This run uses the ASAP7 PDK with modified .lib files. The gates' delay, capacitance and power values were changed, so the results differ from those of the original ASAP7. The other PDK files (.lef, .gds, wire RC) are unchanged.

==> src/rtl/uart_pkg.sv <==
// Shared definitions for the UART receive framer: FSM state encoding and default bit period.
// The PARITY state exists only when UART_RX_PARITY_EN is defined.
package uart_pkg;

   localparam int unsigned CLKS_PER_BIT_DEF = 16;

   typedef enum logic [2:0] {
      ST_IDLE,
      ST_START,
      ST_DATA,
`ifdef UART_RX_PARITY_EN
      ST_PARITY,
`endif
      ST_STOP,
      ST_WAIT_IDLE
   } rx_state_t;

endpackage

==> src/rtl/sync_2ff.sv <==
// Two-flop synchronizer for a single asynchronous input, with a configurable reset value.
module sync_2ff #(
   parameter logic RST_VAL = 1'b1
) (
   input  logic clk,
   input  logic rst_n,
   input  logic i_d,
   output logic o_q
);

   logic r_meta;
   logic r_sync;

   always_ff @(posedge clk or negedge rst_n) begin
      if (!rst_n) begin
         r_meta <= RST_VAL;
         r_sync <= RST_VAL;
      end else begin
         r_meta <= i_d;
         r_sync <= r_meta;
      end
   end

   assign o_q = r_sync;

endmodule

==> src/rtl/uart_rx_framer.sv <==
// UART receive framer: 8N1 (or 8E1 when UART_RX_PARITY_EN is defined) with a one-byte
// holding register, valid/ready handoff and frame/overrun/parity error pulses.
module uart_rx_framer
   import uart_pkg::*;
#(
   parameter int unsigned CLKS_PER_BIT = CLKS_PER_BIT_DEF
) (
   input  logic       clk,
   input  logic       rst_n,
   input  logic       rxd,
   output logic [7:0] rx_data,
   output logic       rx_valid,
   input  logic       rx_ready,
   output logic       frame_err,
   output logic       overrun,
   output logic       parity_err
);

   localparam int unsigned      CNT_W     = $clog2(CLKS_PER_BIT);
   localparam logic [CNT_W-1:0] HALF_LAST = CNT_W'(CLKS_PER_BIT / 2 - 1);
   localparam logic [CNT_W-1:0] BIT_LAST  = CNT_W'(CLKS_PER_BIT - 1);

   logic             w_rxs;
   rx_state_t        r_state;
   logic [CNT_W-1:0] r_baud;
   logic [2:0]       r_bitcnt;
   logic [7:0]       r_shift;
   logic             r_done;
   logic [7:0]       r_rx_data;
   logic             r_rx_valid;
   logic             r_frame_err;
   logic             r_overrun;
`ifdef UART_RX_PARITY_EN
   logic             r_par_bad;
   logic             r_parity_err;
`endif

   sync_2ff #(.RST_VAL(1'b1)) u_sync (
      .clk   (clk),
      .rst_n (rst_n),
      .i_d   (rxd),
      .o_q   (w_rxs)
   );

   always_ff @(posedge clk or negedge rst_n) begin
      if (!rst_n) begin
         r_state     <= ST_IDLE;
         r_baud      <= '0;
         r_bitcnt    <= '0;
         r_shift     <= '0;
         r_done      <= 1'b0;
         r_rx_data   <= '0;
         r_rx_valid  <= 1'b0;
         r_frame_err <= 1'b0;
         r_overrun   <= 1'b0;
`ifdef UART_RX_PARITY_EN
         r_par_bad    <= 1'b0;
         r_parity_err <= 1'b0;
`endif
      end else begin
         r_done      <= 1'b0;
         r_frame_err <= 1'b0;
         r_overrun   <= 1'b0;
`ifdef UART_RX_PARITY_EN
         r_parity_err <= 1'b0;
`endif

         // A completed byte lands one edge after its stop sample; an accept on that
         // same edge frees the holding register so the new byte is not an overrun.
         if (r_done) begin
            if (!r_rx_valid || rx_ready) begin
               r_rx_data  <= r_shift;
               r_rx_valid <= 1'b1;
            end else begin
               r_overrun <= 1'b1;
            end
         end else if (r_rx_valid && rx_ready) begin
            r_rx_valid <= 1'b0;
         end

         r_baud <= r_baud + CNT_W'(1);
         case (r_state)
            ST_IDLE: begin
               r_baud <= '0;
               if (!w_rxs) r_state <= ST_START;
            end
            ST_START: begin
               if (r_baud == HALF_LAST) begin
                  r_baud  <= '0;
                  r_state <= w_rxs ? ST_IDLE : ST_DATA;
               end
            end
            ST_DATA: begin
               if (r_baud == BIT_LAST) begin
                  r_baud   <= '0;
                  r_shift  <= {w_rxs, r_shift[7:1]};
                  r_bitcnt <= r_bitcnt + 3'd1;
                  if (r_bitcnt == 3'd7) begin
`ifdef UART_RX_PARITY_EN
                     r_state <= ST_PARITY;
`else
                     r_state <= ST_STOP;
`endif
                  end
               end
            end
`ifdef UART_RX_PARITY_EN
            ST_PARITY: begin
               if (r_baud == BIT_LAST) begin
                  r_baud       <= '0;
                  r_state      <= ST_STOP;
                  r_par_bad    <= (w_rxs != ^r_shift);
                  r_parity_err <= (w_rxs != ^r_shift);
               end
            end
`endif
            ST_STOP: begin
               if (r_baud == BIT_LAST) begin
                  r_baud <= '0;
                  if (!w_rxs) begin
                     r_frame_err <= 1'b1;
                     r_state     <= ST_WAIT_IDLE;
                  end else begin
                     r_state <= ST_IDLE;
`ifdef UART_RX_PARITY_EN
                     r_done  <= !r_par_bad;
`else
                     r_done  <= 1'b1;
`endif
                  end
               end
            end
            ST_WAIT_IDLE: begin
               r_baud <= '0;
               if (w_rxs) r_state <= ST_IDLE;
            end
            default: begin
               r_baud  <= '0;
               r_state <= ST_IDLE;
            end
         endcase
      end
   end

   assign rx_data   = r_rx_data;
   assign rx_valid  = r_rx_valid;
   assign frame_err = r_frame_err;
   assign overrun   = r_overrun;
`ifdef UART_RX_PARITY_EN
   assign parity_err = r_parity_err;
`else
   assign parity_err = 1'b0;
`endif

endmodule
==> config.mk <==
export PLATFORM = asap7
export DESIGN_NAME = uart_rx_framer
export DESIGN_NICKNAME = d
export VERILOG_FILES = /design/src/rtl/uart_pkg.sv /design/src/rtl/sync_2ff.sv /design/src/rtl/uart_rx_framer.sv
export SDC_FILE = /design/constraint.sdc
export NUM_CORES = 1
export LEC_CHECK = 0
export BUFFER_PORTS_ARGS = -buffer_cell BUFx2_ASAP7_75t_R
export CAP_MARGIN = 20
export CORE_UTILIZATION = 54
export CORNER = WC
export CTS_BUF_LIST = BUFx4_ASAP7_75t_R
export DETAILED_ROUTE_END_ITERATION = 16
export GPL_TIMING_DRIVEN = 0
export MAX_ROUTING_LAYER = M5
export PLACE_DENSITY = 0.82
export SYNTH_ARGS = -nofsm -noshare
export SYNTH_HDL_FRONTEND = slang
export SYNTH_SLANG_ARGS = --single-unit
export TNS_END_PERCENT = 20
export WC_NLDM_LIB_FILES = /design/modified/asap7sc7p5t_AO_RVT_SS_nldm_211120.lib /design/modified/asap7sc7p5t_INVBUF_RVT_SS_nldm_220122.lib /design/modified/asap7sc7p5t_OA_RVT_SS_nldm_211120.lib /design/modified/asap7sc7p5t_SIMPLE_RVT_SS_nldm_211120.lib /design/modified/asap7sc7p5t_SEQ_RVT_SS_nldm_220123.lib
==> constraint.sdc <==
# times in ps, capacitances in fF
create_clock -name clk -period 330 [get_ports clk]
set_input_delay 0 -clock clk [delete_from_list [all_inputs] [get_ports clk]]
set_output_delay 0 -clock clk [all_outputs]
set_load 0.5 [all_outputs]
==> asap7_excerpts/config.mk <==
# Excerpt of asap7/config.mk
# A value set with ?= is a default, which the design's own settings replace.
export DONT_USE_CELLS          = *x1p*_ASAP7* *xp*_ASAP7*
export DONT_USE_CELLS          += SDF* ICG*
export MIN_ROUTING_LAYER       ?= M2
export MIN_CLK_ROUTING_LAYER   ?= M4
export MAX_ROUTING_LAYER       ?= M7
==> asap7_excerpts/tech.lef <==
# Excerpt of asap7/lef/asap7_tech_1x_201209.lef
LAYER M2
  TYPE ROUTING ;
  DIRECTION HORIZONTAL ;
  WIDTH 0.018 ;
  PITCH 0.045 0.036 ;
END M2
LAYER M3
  TYPE ROUTING ;
  DIRECTION VERTICAL ;
  PITCH 0.036 ;
  WIDTH 0.018 ;
END M3
LAYER M4
  TYPE ROUTING ;
  DIRECTION HORIZONTAL ;
  PITCH 0.048 ;
  WIDTH 0.024 ;
END M4
LAYER M5
  TYPE ROUTING ;
  DIRECTION VERTICAL ;
  PITCH 0.048 ;
  WIDTH 0.024 ;
END M5
LAYER M6
  TYPE ROUTING ;
  DIRECTION HORIZONTAL ;
  PITCH 0.064 ;
  WIDTH 0.032 ;
END M6
LAYER M7
  TYPE ROUTING ;
  DIRECTION VERTICAL ;
  PITCH 0.064 ;
  WIDTH 0.032 ;
  TYPE ROUTING ;
  DIRECTION VERTICAL ;
END M7
# Excerpt of asap7/lef/asap7sc7p5t_28_R_1x_220121a.lef
SITE asap7sc7p5t
  CLASS CORE ;
  SIZE 0.054 BY 0.270 ;
END asap7sc7p5t
==> asap7_excerpts/setRC.tcl <==
# Excerpt of asap7/setRC.tcl
# Resistance in kohm and capacitance in fF, per um of wire. Final timing uses extracted values instead.
set_layer_rc -layer M2 -resistance 4.62311E-02 -capacitance 1.84542E-01
set_layer_rc -layer M3 -resistance 3.63251E-02 -capacitance 1.53955E-01
set_layer_rc -layer M4 -resistance 2.03083E-02 -capacitance 1.89434E-01
set_layer_rc -layer M5 -resistance 1.93005E-02 -capacitance 1.71593E-01
set_layer_rc -layer M6 -resistance 1.18619E-02 -capacitance 1.76146E-01
set_layer_rc -layer M7 -resistance 1.25311E-02 -capacitance 1.47030E-01
set_wire_rc -signal -resistance 3.23151E-02 -capacitance 1.73323E-01
set_wire_rc -clock -resistance 5.13971E-02 -capacitance 1.44549E-01
==> asap7_excerpts/modified/cells.lib <==
/* modified .lib: these are not the original PDK's values */
/* An excerpt, not the whole library; the values are the modified ones that the flow read. It holds,
   for a selection of cell families, the type with the most total area after synthesis of the first
   run. It also covers part of the worst setup path after layout of the first run. Delay tables are
   given for some arcs of that path, cut to the rows and columns near its slews and loads. Of an
   arc's conditions, only those that set its delay on the path are kept. The other tables are
   samples, cut to their first index points. Units and nominal conditions, the same in each file,
   are given once. Other cells, attributes and tables are omitted. */
/* /design/modified/asap7sc7p5t_AO_RVT_SS_nldm_211120.lib (modified) */
library (asap7sc7p5t_AO_RVT_SS_nldm_211120) {
  delay_model : table_lookup;
  capacitive_load_unit (1,ff);
  leakage_power_unit : "1pW";
  time_unit : "1ps";
  voltage_unit : "1V";
  nom_voltage : 0.63;
  lu_table_template (delay_template_7x7_x1) {
    variable_1 : input_net_transition;
    variable_2 : total_output_net_capacitance;
  }
  cell (AOI21x1_ASAP7_75t_R) {
    area : 0.11664;
    leakage_power () {
      value : 2224.79;
    }
    pin (Y) {
      direction : output;
      function : "(!A1 * !B) + (!A2 * !B)";
      timing () {
        related_pin : "A1";
        timing_sense : negative_unate;
        timing_type : combinational;
        cell_rise (delay_template_7x7_x1) {
          index_1 ("5, 10");
          index_2 ("0.36, 0.72, 1.44");
          values ( \
            "12.6467, 15.2278, 20.1976", \
            "13.8951, 16.495, 21.5367" \
          );
        }
      }
    }
    pin (A1) {
      direction : input;
      capacitance : 0.885327;
    }
    pin (A2) {
      direction : input;
      capacitance : 0.761403;
    }
    pin (B) {
      direction : input;
      capacitance : 0.917061;
    }
  }
}
/* /design/modified/asap7sc7p5t_INVBUF_RVT_SS_nldm_220122.lib (modified) */
library (asap7sc7p5t_INVBUF_RVT_SS_nldm_211120) {
  lu_table_template (delay_template_7x7_x1) {
    variable_1 : input_net_transition;
    variable_2 : total_output_net_capacitance;
  }
  cell (BUFx2_ASAP7_75t_R) {
    area : 0.0729;
    leakage_power () {
      value : 1395.57;
    }
    pin (Y) {
      direction : output;
      function : "A";
      timing () {
        related_pin : "A";
        timing_sense : positive_unate;
        timing_type : combinational;
        cell_rise (delay_template_7x7_x1) {
          index_1 ("5, 10");
          index_2 ("1.44, 2.88, 5.76");
          values ( \
            "24.6512, 30.0018, 39.7591", \
            "26.5672, 31.9419, 41.5987" \
          );
        }
      }
    }
    pin (A) {
      direction : input;
      capacitance : 0.56728;
    }
  }
  cell (INVx1_ASAP7_75t_R) {
    area : 0.04374;
    leakage_power () {
      value : 417.223;
    }
    pin (Y) {
      direction : output;
      function : "!A";
      timing () {
        related_pin : "A";
        timing_sense : negative_unate;
        timing_type : combinational;
        cell_rise (delay_template_7x7_x1) {
          index_1 ("5, 10");
          index_2 ("0.72, 1.44");
          values ( \
            "10.5322, 15.5007", \
            "12.4078, 17.4106" \
          );
        }
      }
    }
    pin (A) {
      direction : input;
      capacitance : 0.520889;
    }
  }
}
/* /design/modified/asap7sc7p5t_OA_RVT_SS_nldm_211120.lib (modified) */
library (asap7sc7p5t_OA_RVT_SS_nldm_211120) {
  lu_table_template (delay_template_7x7_x1) {
    variable_1 : input_net_transition;
    variable_2 : total_output_net_capacitance;
  }
  power_lut_template (power_template_7x7_x1) {
    variable_1 : input_transition_time;
    variable_2 : total_output_net_capacitance;
  }
  cell (OA21x2_ASAP7_75t_R) {
    area : 0.10206;
    leakage_power () {
      value : 2096.37;
    }
    pin (Y) {
      direction : output;
      function : "(A1 * B) + (A2 * B)";
      timing () {
        related_pin : "A1";
        timing_sense : positive_unate;
        timing_type : combinational;
        cell_rise (delay_template_7x7_x1) {
          index_1 ("5, 10");
          index_2 ("1.44, 2.88");
          values ( \
            "23.8559, 28.4396", \
            "25.0654, 29.6555" \
          );
        }
      }
      internal_power () {
        related_pin : "B";
        when : "(!A1 * A2)";
        rise_power (power_template_7x7_x1) {
          index_1 ("5, 10");
          index_2 ("1.44, 2.88, 5.76");
          values ( \
            "0.115629, 0.120709, 0.125441", \
            "0.114012, 0.118912, 0.123726" \
          );
        }
      }
    }
    pin (A1) {
      direction : input;
      capacitance : 0.425794;
    }
    pin (A2) {
      direction : input;
      capacitance : 0.450627;
    }
    pin (B) {
      direction : input;
      capacitance : 0.441235;
    }
  }
}
/* /design/modified/asap7sc7p5t_SIMPLE_RVT_SS_nldm_211120.lib (modified) */
library (asap7sc7p5t_SIMPLE_RVT_SS_nldm_211120) {
  lu_table_template (delay_template_7x7_x1) {
    variable_1 : input_net_transition;
    variable_2 : total_output_net_capacitance;
  }
  power_lut_template (power_template_7x7_x1) {
    variable_1 : input_transition_time;
    variable_2 : total_output_net_capacitance;
  }
  cell (AND2x2_ASAP7_75t_R) {
    area : 0.08748;
    leakage_power () {
      value : 1422.83;
    }
    pin (Y) {
      direction : output;
      function : "(A * B)";
      timing () {
        related_pin : "A";
        timing_sense : positive_unate;
        timing_type : combinational;
        cell_rise (delay_template_7x7_x1) {
          index_1 ("5, 10, 20");
          index_2 ("1.44, 2.88, 5.76");
          values ( \
            "22.0986, 26.5297, 34.334", \
            "23.2123, 27.6411, 35.4509", \
            "25.258, 29.6731, 37.4805" \
          );
        }
      }
      internal_power () {
        related_pin : "B";
        rise_power (power_template_7x7_x1) {
          index_1 ("5, 10, 20");
          index_2 ("1.44, 2.88, 5.76");
          values ( \
            "0.113855, 0.118816, 0.123222", \
            "0.112463, 0.117095, 0.121622", \
            "0.109551, 0.113841, 0.118115" \
          );
        }
      }
    }
    pin (A) {
      direction : input;
      capacitance : 0.389322;
    }
    pin (B) {
      direction : input;
      capacitance : 0.426638;
    }
  }
  cell (NAND2x1_ASAP7_75t_R) {
    area : 0.08748;
    leakage_power () {
      value : 1009.7;
    }
    pin (Y) {
      direction : output;
      function : "(!A) + (!B)";
      timing () {
        related_pin : "A";
        timing_sense : negative_unate;
        timing_type : combinational;
        cell_rise (delay_template_7x7_x1) {
          index_1 ("5, 10, 20");
          index_2 ("0.72, 1.44");
          values ( \
            "14.0395, 18.4912", \
            "15.5816, 20.0715", \
            "18.8996, 23.3623" \
          );
        }
      }
    }
    pin (A) {
      direction : input;
      capacitance : 0.73067;
    }
    pin (B) {
      direction : input;
      capacitance : 0.730311;
    }
  }
  cell (NOR3x1_ASAP7_75t_R) {
    area : 0.16038;
    leakage_power () {
      value : 1163.09;
    }
    pin (Y) {
      direction : output;
      function : "(!A * !B * !C)";
      timing () {
        related_pin : "A";
        timing_sense : negative_unate;
        timing_type : combinational;
        cell_rise (delay_template_7x7_x1) {
          index_1 ("5, 10, 20");
          index_2 ("0.72, 1.44");
          values ( \
            "9.86637, 13.2852", \
            "10.623, 14.0789", \
            "12.4694, 15.8295" \
          );
        }
      }
    }
    pin (A) {
      direction : input;
      capacitance : 1.16245;
    }
    pin (B) {
      direction : input;
      capacitance : 1.12682;
    }
    pin (C) {
      direction : input;
      capacitance : 1.08441;
    }
  }
  cell (OR3x1_ASAP7_75t_R) {
    area : 0.08748;
    leakage_power () {
      value : 1442.09;
    }
    pin (Y) {
      direction : output;
      function : "(A) + (B) + (C)";
      timing () {
        related_pin : "A";
        timing_sense : positive_unate;
        timing_type : combinational;
        cell_fall (delay_template_7x7_x1) {
          index_1 ("20, 40");
          index_2 ("0.72, 1.44, 2.88");
          values ( \
            "48.4139, 54.6019, 64.7046", \
            "54.6228, 60.7724, 70.8811" \
          );
        }
      }
    }
    pin (A) {
      direction : input;
      capacitance : 0.604097;
    }
    pin (B) {
      direction : input;
      capacitance : 0.561993;
    }
    pin (C) {
      direction : input;
      capacitance : 0.562566;
    }
  }
  cell (OR4x1_ASAP7_75t_R) {
    area : 0.10206;
    pin (Y) {
      direction : output;
      function : "(A) + (B) + (C) + (D)";
      timing () {
        related_pin : "A";
        timing_sense : positive_unate;
        timing_type : combinational;
        cell_fall (delay_template_7x7_x1) {
          index_1 ("20, 40, 80");
          index_2 ("0.72, 1.44, 2.88");
          values ( \
            "58.654, 65.7145, 77.0336", \
            "64.1076, 71.1568, 82.4536", \
            "75.3349, 82.5565, 94.0337" \
          );
        }
      }
    }
    pin (A) {
      direction : input;
      capacitance : 0.609387;
    }
    pin (B) {
      direction : input;
      capacitance : 0.560868;
    }
    pin (C) {
      direction : input;
      capacitance : 0.556438;
    }
    pin (D) {
      direction : input;
      capacitance : 0.577441;
    }
  }
  cell (TIEHIx1_ASAP7_75t_R) {
    area : 0.04374;
    leakage_power () {
      value : 0.643256;
    }
    pin (H) {
      direction : output;
      function : "1";
    }
  }
  cell (XOR2x2_ASAP7_75t_R) {
    area : 0.16038;
    leakage_power () {
      value : 2830.72;
    }
    pin (Y) {
      direction : output;
      function : "(A * !B) + (!A * B)";
      timing () {
        related_pin : "A";
        timing_sense : negative_unate;
        timing_type : combinational;
        when : "B";
        cell_rise (delay_template_7x7_x1) {
          index_1 ("20, 40, 80");
          index_2 ("1.44, 2.88, 5.76");
          values ( \
            "39.9093, 44.4649, 52.3207", \
            "44.5735, 49.1234, 56.9771", \
            "51.3692, 55.9157, 63.8011" \
          );
        }
      }
    }
    pin (A) {
      direction : input;
      capacitance : 0.79642;
    }
    pin (B) {
      direction : input;
      capacitance : 0.847087;
    }
  }
}
/* /design/modified/asap7sc7p5t_SEQ_RVT_SS_nldm_220123.lib (modified) */
library (asap7sc7p5t_SEQ_RVT_SS_nldm_220123) {
  lu_table_template (delay_template_7x7) {
    variable_1 : input_net_transition;
    variable_2 : total_output_net_capacitance;
  }
  power_lut_template (passive_power_template_7x1) {
    variable_1 : input_transition_time;
  }
  cell (DFFASRHQNx1_ASAP7_75t_R) {
    area : 0.37908;
    leakage_power () {
      value : 2402.63;
    }
    pin (QN) {
      direction : output;
      function : "IQN";
      timing () {
        related_pin : "CLK";
        timing_sense : non_unate;
        timing_type : rising_edge;
        cell_fall (delay_template_7x7) {
          index_1 ("10, 20, 40");
          index_2 ("0.72, 1.44, 2.88");
          values ( \
            "60.8113, 67.7482, 78.255", \
            "63.5505, 70.47, 80.9804", \
            "68.6604, 75.5792, 86.0968" \
          );
        }
      }
    }
    pin (CLK) {
      direction : input;
      capacitance : 0.377564;
      internal_power () {
        when : "(!D * !RESETN * !SETN * !QN)";
        rise_power (passive_power_template_7x1) {
          index_1 ("5, 10, 20");
          values ( \
            "0.171937, 0.170664, 0.168647" \
          );
        }
      }
    }
    pin (D) {
      direction : input;
      capacitance : 0.459196;
    }
    pin (RESETN) {
      direction : input;
      capacitance : 0.612502;
    }
    pin (SETN) {
      direction : input;
      capacitance : 0.892977;
    }
    ff (IQN,IQNN) {
      clear : "!SETN";
      clocked_on : "CLK";
      next_state : "!D";
      preset : "!RESETN";
    }
  }
}
The following results are with the modified .lib, not the original.
The excerpt's cells in the synthesized netlist of the first run
cells by type
  cell                           count  area (sq um)
  DFFASRHQNx1                    32     12.131
  OA21x2                         14     1.429
  AND2x2                         14     1.225
  INVx1                          21     0.919
  AOI21x1                        7      0.816
  NAND2x1                        9      0.787
  XOR2x2                         3      0.481
  BUFx2                          5      0.364
  OR3x1                          4      0.350
  OR4x1                          2      0.204
  NOR3x1                         1      0.160
  TIEHIx1                        1      0.044
  types not in the excerpt (10)  19     2.012
  all cells                      132    20.922

Slew, load and delay along the final worst setup path of the first run
Extracted parasitics: loads include the wires, and delays are computed at the effective capacitance, not at the whole load.

launch
  path type = flip-flop to flip-flop
  clock arrival at the launching flip-flop = 77.5 ps

arcs
  cell         arc        edges         input wire delay (ps)  input slew (ps)  output load (fF)  cell delay (ps)
  DFFASRHQNx1  CLK to QN  rise to fall  0.0                    28.7             2.36              79.3
  OR4x1        A to Y     fall to fall  0.2                    41.1             1.68              73.3
  OR4x1        A to Y     fall to fall  0.1                    36.6             1.47              70.4
  OR3x1        A to Y     fall to fall  0.1                    34.4             1.41              58.7
  XOR2x2       A to Y     fall to rise  0.2                    29.2             1.01              40.7

end of the path
  data arrival time = 400.6 ps
  data required time = 388.7 ps
  setup slack = -12.0 ps

The following results are with the modified .lib, not the original.
==> results.yml, run 1 <==
layout:
  layout.area.seq_um2: 12.13
  final_net_count: 202
  final_core_util_pct: 72.05
  filler_cells: 193
  layout.cell_area.non_filler_um2: 26.35
  final_layout_size_suffix_gt1_share_pct: 37.19
  multi_input_area_um2: 7.421
  syn_to_final_growth_pct: 25.93
  antenna-diode-count: 0
placement:
  placement.io_buffers: 14
  gp_congestion: 0.5411
  dp.final_hpwl_um: 223.9
  placedInstanceArea_um2: 24.60
critical_path:
  crit_path_top_delay_cell: "DFFASRHQNx1_ASAP7_75t_R"
  critical_path_buf_inv_count: 0
  worst_reg2reg_path_startpoint: "r_baud[3]"
  arrival_ps: 401
  critical_path.max_fanout: 4
  cells_traversed_along_the_worst_timing_path: "OR4x1 > OR4x1 > OR3x1 > XOR2x2"
  crit_start: "r_baud[3]"
  rr_endpoint: "r_bitcnt[2]"
  largest_incremental_delay_on_the_critical_path_ps: 79
  ff2ff_path_depth: 4
  crit_required_ps: 389
  setup.reg_to_reg.worst_slack_ps: -12
  crit_path_depth: 4
  crit_path_start_kind: "register"
  critical-path-top-delay-family: "simple AND/OR/NAND/NOR gates"
  cp_common_cell: "OR4x1_ASAP7_75t_R"
  critical_path_class: "register to register"
  cp-end-kind: "register"
  critPathCapture: "r_bitcnt[2]"
detailed_routing:
  postRouteWirelength_um: 315
  first_pass_iters: 2
  vias: 1305
  initialDrtViolationCount: 40
  via_per_instance_ratio: 5.370
  ant_nets: 0
  detail_route.drc_violations: 0
  detail_route.wl_per_cell_um: 1.296
clock_tree:
  clkLatencyLatePin_ps: 78
  cts_tree: "done"
  clock_tree.htree_level_count: 2
  clk_path_buf_depth: 2
  cts-buffers-inserted: 5
  clock-root-buffer: "BUFx4_ASAP7_75t_R"
  clk_pin_slew_worst_paths_ps: 29
  cts.sink_count: 32
logic_synthesis:
  mapped_area_um2: 20.92
  synth_ff_type: "DFFASRHQNx1_ASAP7_75t_R"
  netlist_instances: 132
  synth.cells.most_frequent: "DFFASRHQNx1_ASAP7_75t_R (32), INVx1_ASAP7_75t_R (21), AND2x2_ASAP7_75t_R (14), OA21x2_ASAP7_75t_R (14), NAND2x1_ASAP7_75t_R (9)"
  ys_warn_count: 1
  synth.largest_area_cell: "DFFASRHQNx1_ASAP7_75t_R"
  yosysMostFrequentCell: "DFFASRHQNx1_ASAP7_75t_R"
  yosys-top-cells-area: "DFFASRHQNx1_ASAP7_75t_R (58%), OA21x2_ASAP7_75t_R (6.8%), AND2x2_ASAP7_75t_R (5.9%)"
  yosysTopAreaCellShare_pct: 57.98
  register_bit_total_from_synthesis: 32
  syn-mean-instance-area_um2: 0.1585
  seq_area_frac_synth_pct: 57.98
  synthArstFlopShare_pct: 100.0
  yosysUniqueCellTypes: 22
floorplanning:
  floorplan.die.width_um: 8.224
  design.portCount: 16
  core_area_um2: 36.57
  die_y_um: 8.224
  rows: 22
  die_area_um2: 67.63
  effective_utilization_at_floorplan_pct: 57.22
timing:
  fin_skew_ps: 4.331
  grt_setup_unrepaired: "true"
  setup_violations: 3
  min_period_ps: 342.0
  post-route-worst-setup-slack_ps: -11.97
  slew_violations: 0
  clock.fmax_ghz: 2.924
  final_hold_viol_count: 0
  tightestPinTransition_ps: 173.1
  fin_worst_hold_slack_ps: 8.099
  slew_headroom_pct: 45.90
  fin_crit_sh_pct: 103.6
run:
  drv.max_cap_violation_count: 0
global_route:
  grt_remaining_overflow: 0
  pin_count_of_the_biggest_net_entering_global_routing: 31
  grt_pass1_vias: 1297
  grtUsageTotal_pct: 8.512
  wire_length_of_the_first_global_routing_pass_um: 554
run_status:
  outcome: "complete, but fails checks"
  failed_checks: "negative setup slack"
power:
  vdd.ir_drop.worst_mv: 2.566
  p_total_uw: 157.8
  power_leakage_nw: 218.0
  power_per_unit_of_standard_cell_area_nw_per_um2: 5990
min_path:
  hold_path_class: "input port to register"
repair_timing:
| action | 4_1_cts | 5_1_grt |
|---|---|---|
| setup endpoints to repair | 10 | 4 |
| setup buffers | 4 | 0 |
| hold buffers | 11 | 0 |
| resized for setup | 0 | 0 |
| pin swaps | 3 | 1 |
| hold endpoints to repair | 35 | 0 |
area by class of cell:
| type | count | area share (%) |
|---|---|---|
| flip-flops and latches | 32 | 46.04 |
| multi-input cells | 72 | 28.17 |
| repair buffers | 29 | 8.024 |
| tie cells | 33 | 5.479 |
| well taps | 44 | 4.870 |
| inverters | 21 | 3.486 |
| clock buffers | 6 | 2.324 |
| plain buffers | 4 | 1.162 |
| clock inverters | 2 | 0.4427 |
tightest hold or removal path: stages:
cell               delay, ps
BUFx2_ASAP7_75t_R         23
BUFx2_ASAP7_75t_R         27
BUFx2_ASAP7_75t_R         27
BUFx2_ASAP7_75t_R         27
where the power goes:
part | leakage (nW) | internal (mW) | switching, mW | total (mW)
registers | 36.9 | 0.0590 | 0.00984 | 0.0689
logic | 173 | 0.0228 | 0.0229 | 0.0458
clock network | 8.16 | 0.0170 | 0.0261 | 0.0431
total | 218 | 0.0988 | 0.0588 | 0.158
through the flow:
stage               TNS (ps)  setup slack, ps  cells
finish                -28.27           -11.97    243
global route          -50.10           -18.56    243
CTS                   -17.97           -8.180    243
detailed placement    -304.3           -50.78    221
global placement      -290.2           -47.65    221
floorplan             -126.3           -33.64    163
per-layer routing:
| layer | up-vias | wire (um) | global-route usage [%] | share of wire (%) |
|---|---|---|---|---|
| M4 | 12 | 23 | 2.211 | 7.3 |
| M3 | 66 | 165 | 13.44 | 52 |
| M5 | 0 | 10 | 2.835 | 3.2 |
| M2 | 706 | 115 | 13.54 | 37 |
| M7 | - | 0 | - | 0 |
| M1 | 521 | - | - | - |
| M6 | 0 | 0 | - | 0 |
worst min-delay path by stage:
stage          startpoint            end  cells past startpoint
2_1_floorplan       rst_n     u_sync.o_q                      0
3_3_place_gp          rxd  u_sync.r_meta                      1
3_5_place_dp          rxd  u_sync.r_meta                      1
4_1_cts               rxd  u_sync.r_meta                      4
5_1_grt               rxd  u_sync.r_meta                      4
6_report              rxd  u_sync.r_meta                      4
kinds of logic (layout without fill, tap and decap cells):
logic type	Yosys count	count (layout)	share of synthesized area, %
xor+xnor	4	4	3.066
compound gates	28	28	14.63
other cells	2	33	0.4181
simple gates	40	40	17.77
flops	32	32	57.98
buf+inv	26	62	6.132
sequential cells by signal (all words and copies together), names as in the netlist:
register	count
frame_err	1
overrun	1
r_baud	4
r_bitcnt	3
r_done	1
r_shift	8
r_state	3
rx_data	8
rx_valid	1
u_sync.o_q	1
u_sync.r_meta	1
cell usage in the layout, fill, tap and decap left out, drive strengths merged:
cell       count
XNOR2          1
DFFASRHQN     32
NOR3           1
AND5           1
AOI211         1
TIEHI         32
TIELO          1
AND4           2
NAND2          9
OA21          14
OR2            1
OR4            2
BUF           39
OAI21          4
AOI21          7
AND3           4
OR3            4
AND2          14
INV           23
XOR2           3
OR5            2
AO21           2
Note: power is estimated with default switching activity, not from simulation.
==> run 2: changes to the inputs <==
- CORE_UTILIZATION: 54 -> 45
- PLACE_DENSITY: 0.82 -> 0.69
- clock period: 330 -> 340 ps (I/O delays scaled with it)
The following results are with the modified .lib, not the original.
==> run 2 against run 1 <==
Effect of this change: the flow still finishes with violations (negative setup slack); cell count is 2.5% higher; die area increased by 15%; global-route usage is 1.5 points lower; largest power group unchanged; clock skew rose by 0.66 ps; sequential share of layout area down 0.45 points; first-iteration DRC count shrank 50%.
==> results.yml, run 2 (synthesis gave the netlist of run 1 again) <==
placement:
  placement.io_buffers: 14
  placedInstanceArea_um2: 24.71
  gp_congestion: 0.5200
  dp.final_hpwl_um: 217.3
clock_tree:
  cts.sink_count: 32
  cts_tree: "done"
  clock-root-buffer: "BUFx4_ASAP7_75t_R"
  cts-buffers-inserted: 5
  clk_pin_slew_worst_paths_ps: 31
  clkLatencyLatePin_ps: 79
  clk_path_buf_depth: 2
  clock_tree.htree_level_count: 2
  cts_repair_resize_count: 0
critical_path:
  crit_required_ps: 396
  crit_path_top_delay_cell: "OR4x1_ASAP7_75t_R"
  largest_incremental_delay_on_the_critical_path_ps: 78
  cells_traversed_along_the_worst_timing_path: "OR4x1 > OR4x1 > OR3x1 > XOR2x2"
  arrival_ps: 406
  cp_common_cell: "OR4x1_ASAP7_75t_R"
  critical_path_class: "register to register"
  cp-end-kind: "register"
  crit_path_start_kind: "register"
  critical_path.max_fanout: 2
layout:
  layout.cell_area.non_filler_um2: 26.61
  layout_commonest_cell: "BUFx2_ASAP7_75t_R"
  syn_to_final_growth_pct: 27.18
  final_net_count: 204
  filler_cells: 216
  layout.area.seq_um2: 12.13
  final_layout_size_suffix_gt1_share_pct: 37.81
  antenna-diode-count: 0
  multi_input_area_um2: 7.421
  final_core_util_pct: 60.83
  layout_common_cells: "BUFx2_ASAP7_75t_R (34), DFFASRHQNx1_ASAP7_75t_R (32), TIEHIx1_ASAP7_75t_R (32)"
run_status:
  failed_checks: "negative setup slack"
  outcome: "complete, but fails checks"
global_route:
  grt_remaining_overflow: 0
  wire_length_of_the_first_global_routing_pass_um: 531
  grtUsageTotal_pct: 7.052
  grt_pass1_vias: 1228
  pin_count_of_the_biggest_net_entering_global_routing: 31
power:
  power.share.clock_pct: 28.0
  vdd.ir_drop.worst_mv: 1.331
  internal_portion_of_total_power_uw: 95.08
  power_per_unit_of_standard_cell_area_nw_per_um2: 5832
  power.net_switching_uw: 59.88
  power_leakage_nw: 220.1
  share_seq_of_total_power_pct: 43.1
  switching_share_pct: 38.59
  comb_power_share_pct: 28.9
timing:
  post-route-worst-setup-slack_ps: -9.703
  fin_skew_ps: 4.993
  slew_headroom_pct: 44.90
  slew_violations: 0
  final_hold_viol_count: 0
  fin_crit_sh_pct: 102.9
  clock.fmax_ghz: 2.860
  tightestPinTransition_ps: 176.3
  grt_setup_unrepaired: "true"
  min_period_ps: 349.7
  setup_violations: 3
detailed_routing:
  route.m4.wl_um: 20
  wl_m3_um: 155
  initialDrtViolationCount: 20
  via_per_instance_ratio: 5.229
  wl_m2_um: 124
  detail_route.wl_per_cell_um: 1.237
  detail_route.drc_violations: 0
  vias: 1302
  first_pass_iters: 2
  postRouteWirelength_um: 308
  ant_nets: 0
min_path:
  hold_path_class: "input port to register"
floorplanning:
  design.portCount: 16
  effective_utilization_at_floorplan_pct: 47.83
  floorplan.die.width_um: 8.818
  die_area_um2: 77.76
  core_area_um2: 43.74
  die_y_um: 8.818
  rows: 24
run:
  drv.max_cap_violation_count: 0
[run 2: cell count changes in the layout (fill, tap and decap cells not counted), sizes merged]
cell  change
BUF       +1
INV       +1
[run 2: metrics by stage]
| stage | setup WS (ps) | total power, mW | TNS [ps] | instances | hold WS [ps] |
|---|---|---|---|---|---|
| CTS | -9.299 | 0.1568 | -16.27 | 249 | 3.719 |
| detailed placement | -41.64 | 0.1085 | -219.4 | 225 | 11.13 |
| global route | -17.67 | 0.1632 | -42.62 | 249 | 3.447 |
| global placement | -37.68 | 0.1069 | -188.9 | 225 | 11.32 |
| finish | -9.703 | 0.1552 | -17.07 | 249 | 6.345 |
| floorplan | -23.64 | 0.1017 | -50.94 | 163 | -31.70 |
[run 2: critical path, delay by kind of cell, from the launching register on]
family	cells	cell delay, ps
flip-flops	1	74
AND/OR/NAND/NOR	3	213
XOR/XNOR	1	40
[run 2: cell type report]
class / instances / area share [%]
flip-flops and latches: 32 / 45.59
inverters: 21 / 3.452
multi-input cells: 72 / 27.89
clock buffers: 5 / 1.918
plain buffers: 5 / 1.425
tie cells: 33 / 5.425
clock inverters: 3 / 0.8219
well taps: 48 / 5.260
repair buffers: 30 / 8.219
[run 2: what timing repair did]
item / 4_1_cts / 5_1_grt
pin swaps: 3 / 3
endpoints found under the hold margin: 35 / 0
hold buffers: 11 / 0
setup buffers: 5 / 0
setup endpoints to repair: 10 / 3
[run 2: per-layer routing]
layer,vias to the layer above,part of all wire (%),track usage (%)
M6,0,0,-
M1,525,-,-
M7,-,0,-
M3,52,50,10.45
M2,710,40,11.96
M5,0,2.9,1.837
M4,15,6.5,2.342
[run 2: power by group through the flow]
stage | clock, mW | combinational [mW] | sequential (mW)
6_report | 0.0434 | 0.0449 | 0.0669
5_1_grt | 0.0477 | 0.0476 | 0.0678
4_1_cts | 0.0450 | 0.0449 | 0.0668
3_5_place_dp | 0 | 0.0361 | 0.0724
3_3_place_gp | 0 | 0.0349 | 0.0720
2_1_floorplan | 0 | 0.0311 | 0.0706
[run 2: worst paths after layout]
kind,startpoint,end,slack [ps],depth (start not counted)
min,rxd,u_sync.r_meta,6,4
min in group asynchronous,rst_n,u_sync.r_meta,9,5
max in group asynchronous,rst_n,rx_data[4],239,5
max,r_baud[2],r_bitcnt[2],-10,4
max reg2reg,r_baud[2],r_bitcnt[2],-10,4
min reg2reg,u_sync.r_meta,u_sync.o_q,53,1
==> run 3: changes to the inputs <==
==> constraint.sdc (replaced) <==
# times in ps, capacitances in fF
create_clock -name clk -period 340 [get_ports clk]
set_input_delay 68 -clock clk [delete_from_list [all_inputs] [get_ports clk]]
set_output_delay 68 -clock clk [all_outputs]
set_load 0.5 [all_outputs]
The following results are with the modified .lib, not the original.
==> run 3 against run 2 <==
Effect of this change: the run still ends with negative setup slack unresolved; combinational power decreased by 2%; clock power is essentially flat; critical path depth is the same; non-clock buffer count shrank 10; via count shrank 4.8%; register-to-register slack is essentially flat; first-iteration DRC count up 35%; clock skew decreased by 0.052 ps; global-route usage is 0.25 points lower; sequential share of layout area up 1.3 points.
==> results.yml, run 3 (synthesis gave the netlist of run 1 again) <==
global_route:
  pin_count_of_the_biggest_net_entering_global_routing: 33
  grt_most_used_layer: "M2"
  grt_remaining_overflow: 0
  grt_pass1_vias: 1172
  grtUsageTotal_pct: 6.807
  use_m3_pct: 9.754
  grt_util_m4_pct: 2.342
  globalRoutem2Util_pct: 11.81
  wire_length_of_the_first_global_routing_pass_um: 511
detailed_routing:
  wl_m2_um: 117
  vias: 1239
  first_pass_iters: 2
  via_per_instance_ratio: 5.184
  detail_route.drc_violations: 0
  route.m4.wl_um: 22
  wl_m3_um: 148
  postRouteWirelength_um: 297
  detail_route.wl_per_cell_um: 1.243
  ant_nets: 0
  initialDrtViolationCount: 27
clock_tree:
  cts.sink_count: 32
  clock-root-buffer: "BUFx4_ASAP7_75t_R"
  cts-buffers-inserted: 5
  clk_pin_slew_worst_paths_ps: 30
  clk_path_buf_depth: 2
  cts_tree: "done"
  clock_tree.htree_level_count: 2
  clkLatencyLatePin_ps: 79
timing:
  tightestPinTransition_ps: 187.0
  fin_crit_sh_pct: 102.6
  slew_violations: 0
  final_hold_viol_count: 0
  min_period_ps: 348.8
  fin_skew_ps: 4.942
  post-route-worst-setup-slack_ps: -8.836
  slew_headroom_pct: 41.56
  fin_tns_setup_ps: -14.61
  setup_violations: 2
  grt_setup_unrepaired: "true"
  clock.fmax_ghz: 2.867
critical_path:
  critical_path.max_fanout: 2
  cp-end-kind: "register"
  critical_path_buf_inv_count: 0
  critical-path-top-delay-family: "simple AND/OR/NAND/NOR gates"
  crit_path_start_kind: "register"
  crit_path_top_delay_cell: "OR4x1_ASAP7_75t_R"
  critical_path_class: "register to register"
  crit_required_ps: 396
  largest_incremental_delay_on_the_critical_path_ps: 78
  cells_traversed_along_the_worst_timing_path: "OR4x1 > OR4x1 > OR3x1 > XOR2x2"
  cp_common_cell: "OR4x1_ASAP7_75t_R"
  arrival_ps: 405
layout:
  final_layout_size_suffix_gt1_share_pct: 34.55
  multi_input_area_um2: 7.421
  antenna-diode-count: 0
  final_net_count: 194
  filler_cells: 215
  layout.area.seq_um2: 12.13
  syn_to_final_growth_pct: 23.70
  layout_common_cells: "DFFASRHQNx1_ASAP7_75t_R (32), TIEHIx1_ASAP7_75t_R (32), BUFx2_ASAP7_75t_R (24)"
  final_core_util_pct: 59.17
floorplanning:
  die_y_um: 8.818
  effective_utilization_at_floorplan_pct: 47.83
  rows: 24
  die_area_um2: 77.76
  core_area_um2: 43.74
  design.portCount: 16
  floorplan.die.width_um: 8.818
power:
  power_leakage_nw: 212.1
  vdd.ir_drop.worst_mv: 1.337
  power_per_unit_of_standard_cell_area_nw_per_um2: 5955
min_path:
  hold_path_class: "input port to register"
run:
  drv.max_cap_violation_count: 0
run_status:
  failed_checks: "negative setup slack"
  outcome: "complete, but fails checks"
placement:
  gp_congestion: 0.5200
  dp.final_hpwl_um: 217.3
  placement.io_buffers: 14
-- run 3: cell types whose count changed in the layout (fill, tap and decap cells not counted), sizes merged --
| cell | before | now |
|---|---|---|
| BUF | 40 | 30 |
-- run 3: report_power, final --
part / internal (mW) / total, mW / switching, mW
logic: 0.0217 / 0.0438 / 0.0219
registers: 0.0573 / 0.0669 / 0.00960
clock network: 0.0154 / 0.0434 / 0.0279
total: 0.0944 / 0.154 / 0.0594
-- run 3: layout make-up --
| class | count | share of cell area, % |
|---|---|---|
| buffer | 5 | 1.465 |
| clock buffer | 5 | 1.972 |
| clock inverter | 3 | 0.8451 |
| inverter | 21 | 3.549 |
| multi-input combinational | 72 | 28.68 |
| sequential | 32 | 46.87 |
| tap | 48 | 5.408 |
| tie | 33 | 5.577 |
| timing repair buffer | 20 | 5.634 |
-- run 3: metrics by stage --
| step | total power [mW] | setup WS, ps | instance area, um2 | hold slack (ps) | instances |
|---|---|---|---|---|---|
| 5_1_grt | 0.1621 | -17.67 | 25.88 | 0.1608 | 239 |
| 6_report | 0.1541 | -8.836 | 25.88 | 4.507 | 239 |
| 3_3_place_gp | 0.1069 | -37.68 | 24.71 | 52.44 | 225 |
| 2_1_floorplan | 0.1017 | -23.64 | 22.29 | 36.30 | 163 |
| 3_5_place_dp | 0.1085 | -41.64 | 24.71 | 52.91 | 225 |
| 4_1_cts | 0.1557 | -9.299 | 25.88 | 2.117 | 239 |
-- run 3: timing repair --
action,4_1_cts,5_1_grt
setup buffers,5,0
setup endpoints to repair,10,3
endpoints found under the hold margin,1,0
hold buffers,1,0
pin swaps,3,3
cloned,0,0
resized for setup,0,0
-- run 3: routing by layer --
layer / share of wire, % / vias to the layer above
M7: 0 / -
M6: 0 / 0
M5: 3.0 / 0
M4: 7.4 / 15
M3: 50 / 52
M2: 39 / 667
M1: - / 505
-- run 3: final timing paths --
path / startpoint / to / slack [ps] / depth (start not counted)
min in group asynchronous: rst_n / r_baud[3] / 35 / 1
hold / removal: rx_ready / rx_valid / 5 / 2
hold reg to reg: u_sync.r_meta / u_sync.o_q / 53 / 1
max in group asynchronous: rst_n / u_sync.o_q / 237 / 1
setup / recovery: r_baud[2] / r_bitcnt[2] / -9 / 4
setup reg to reg: r_baud[2] / r_bitcnt[2] / -9 / 4
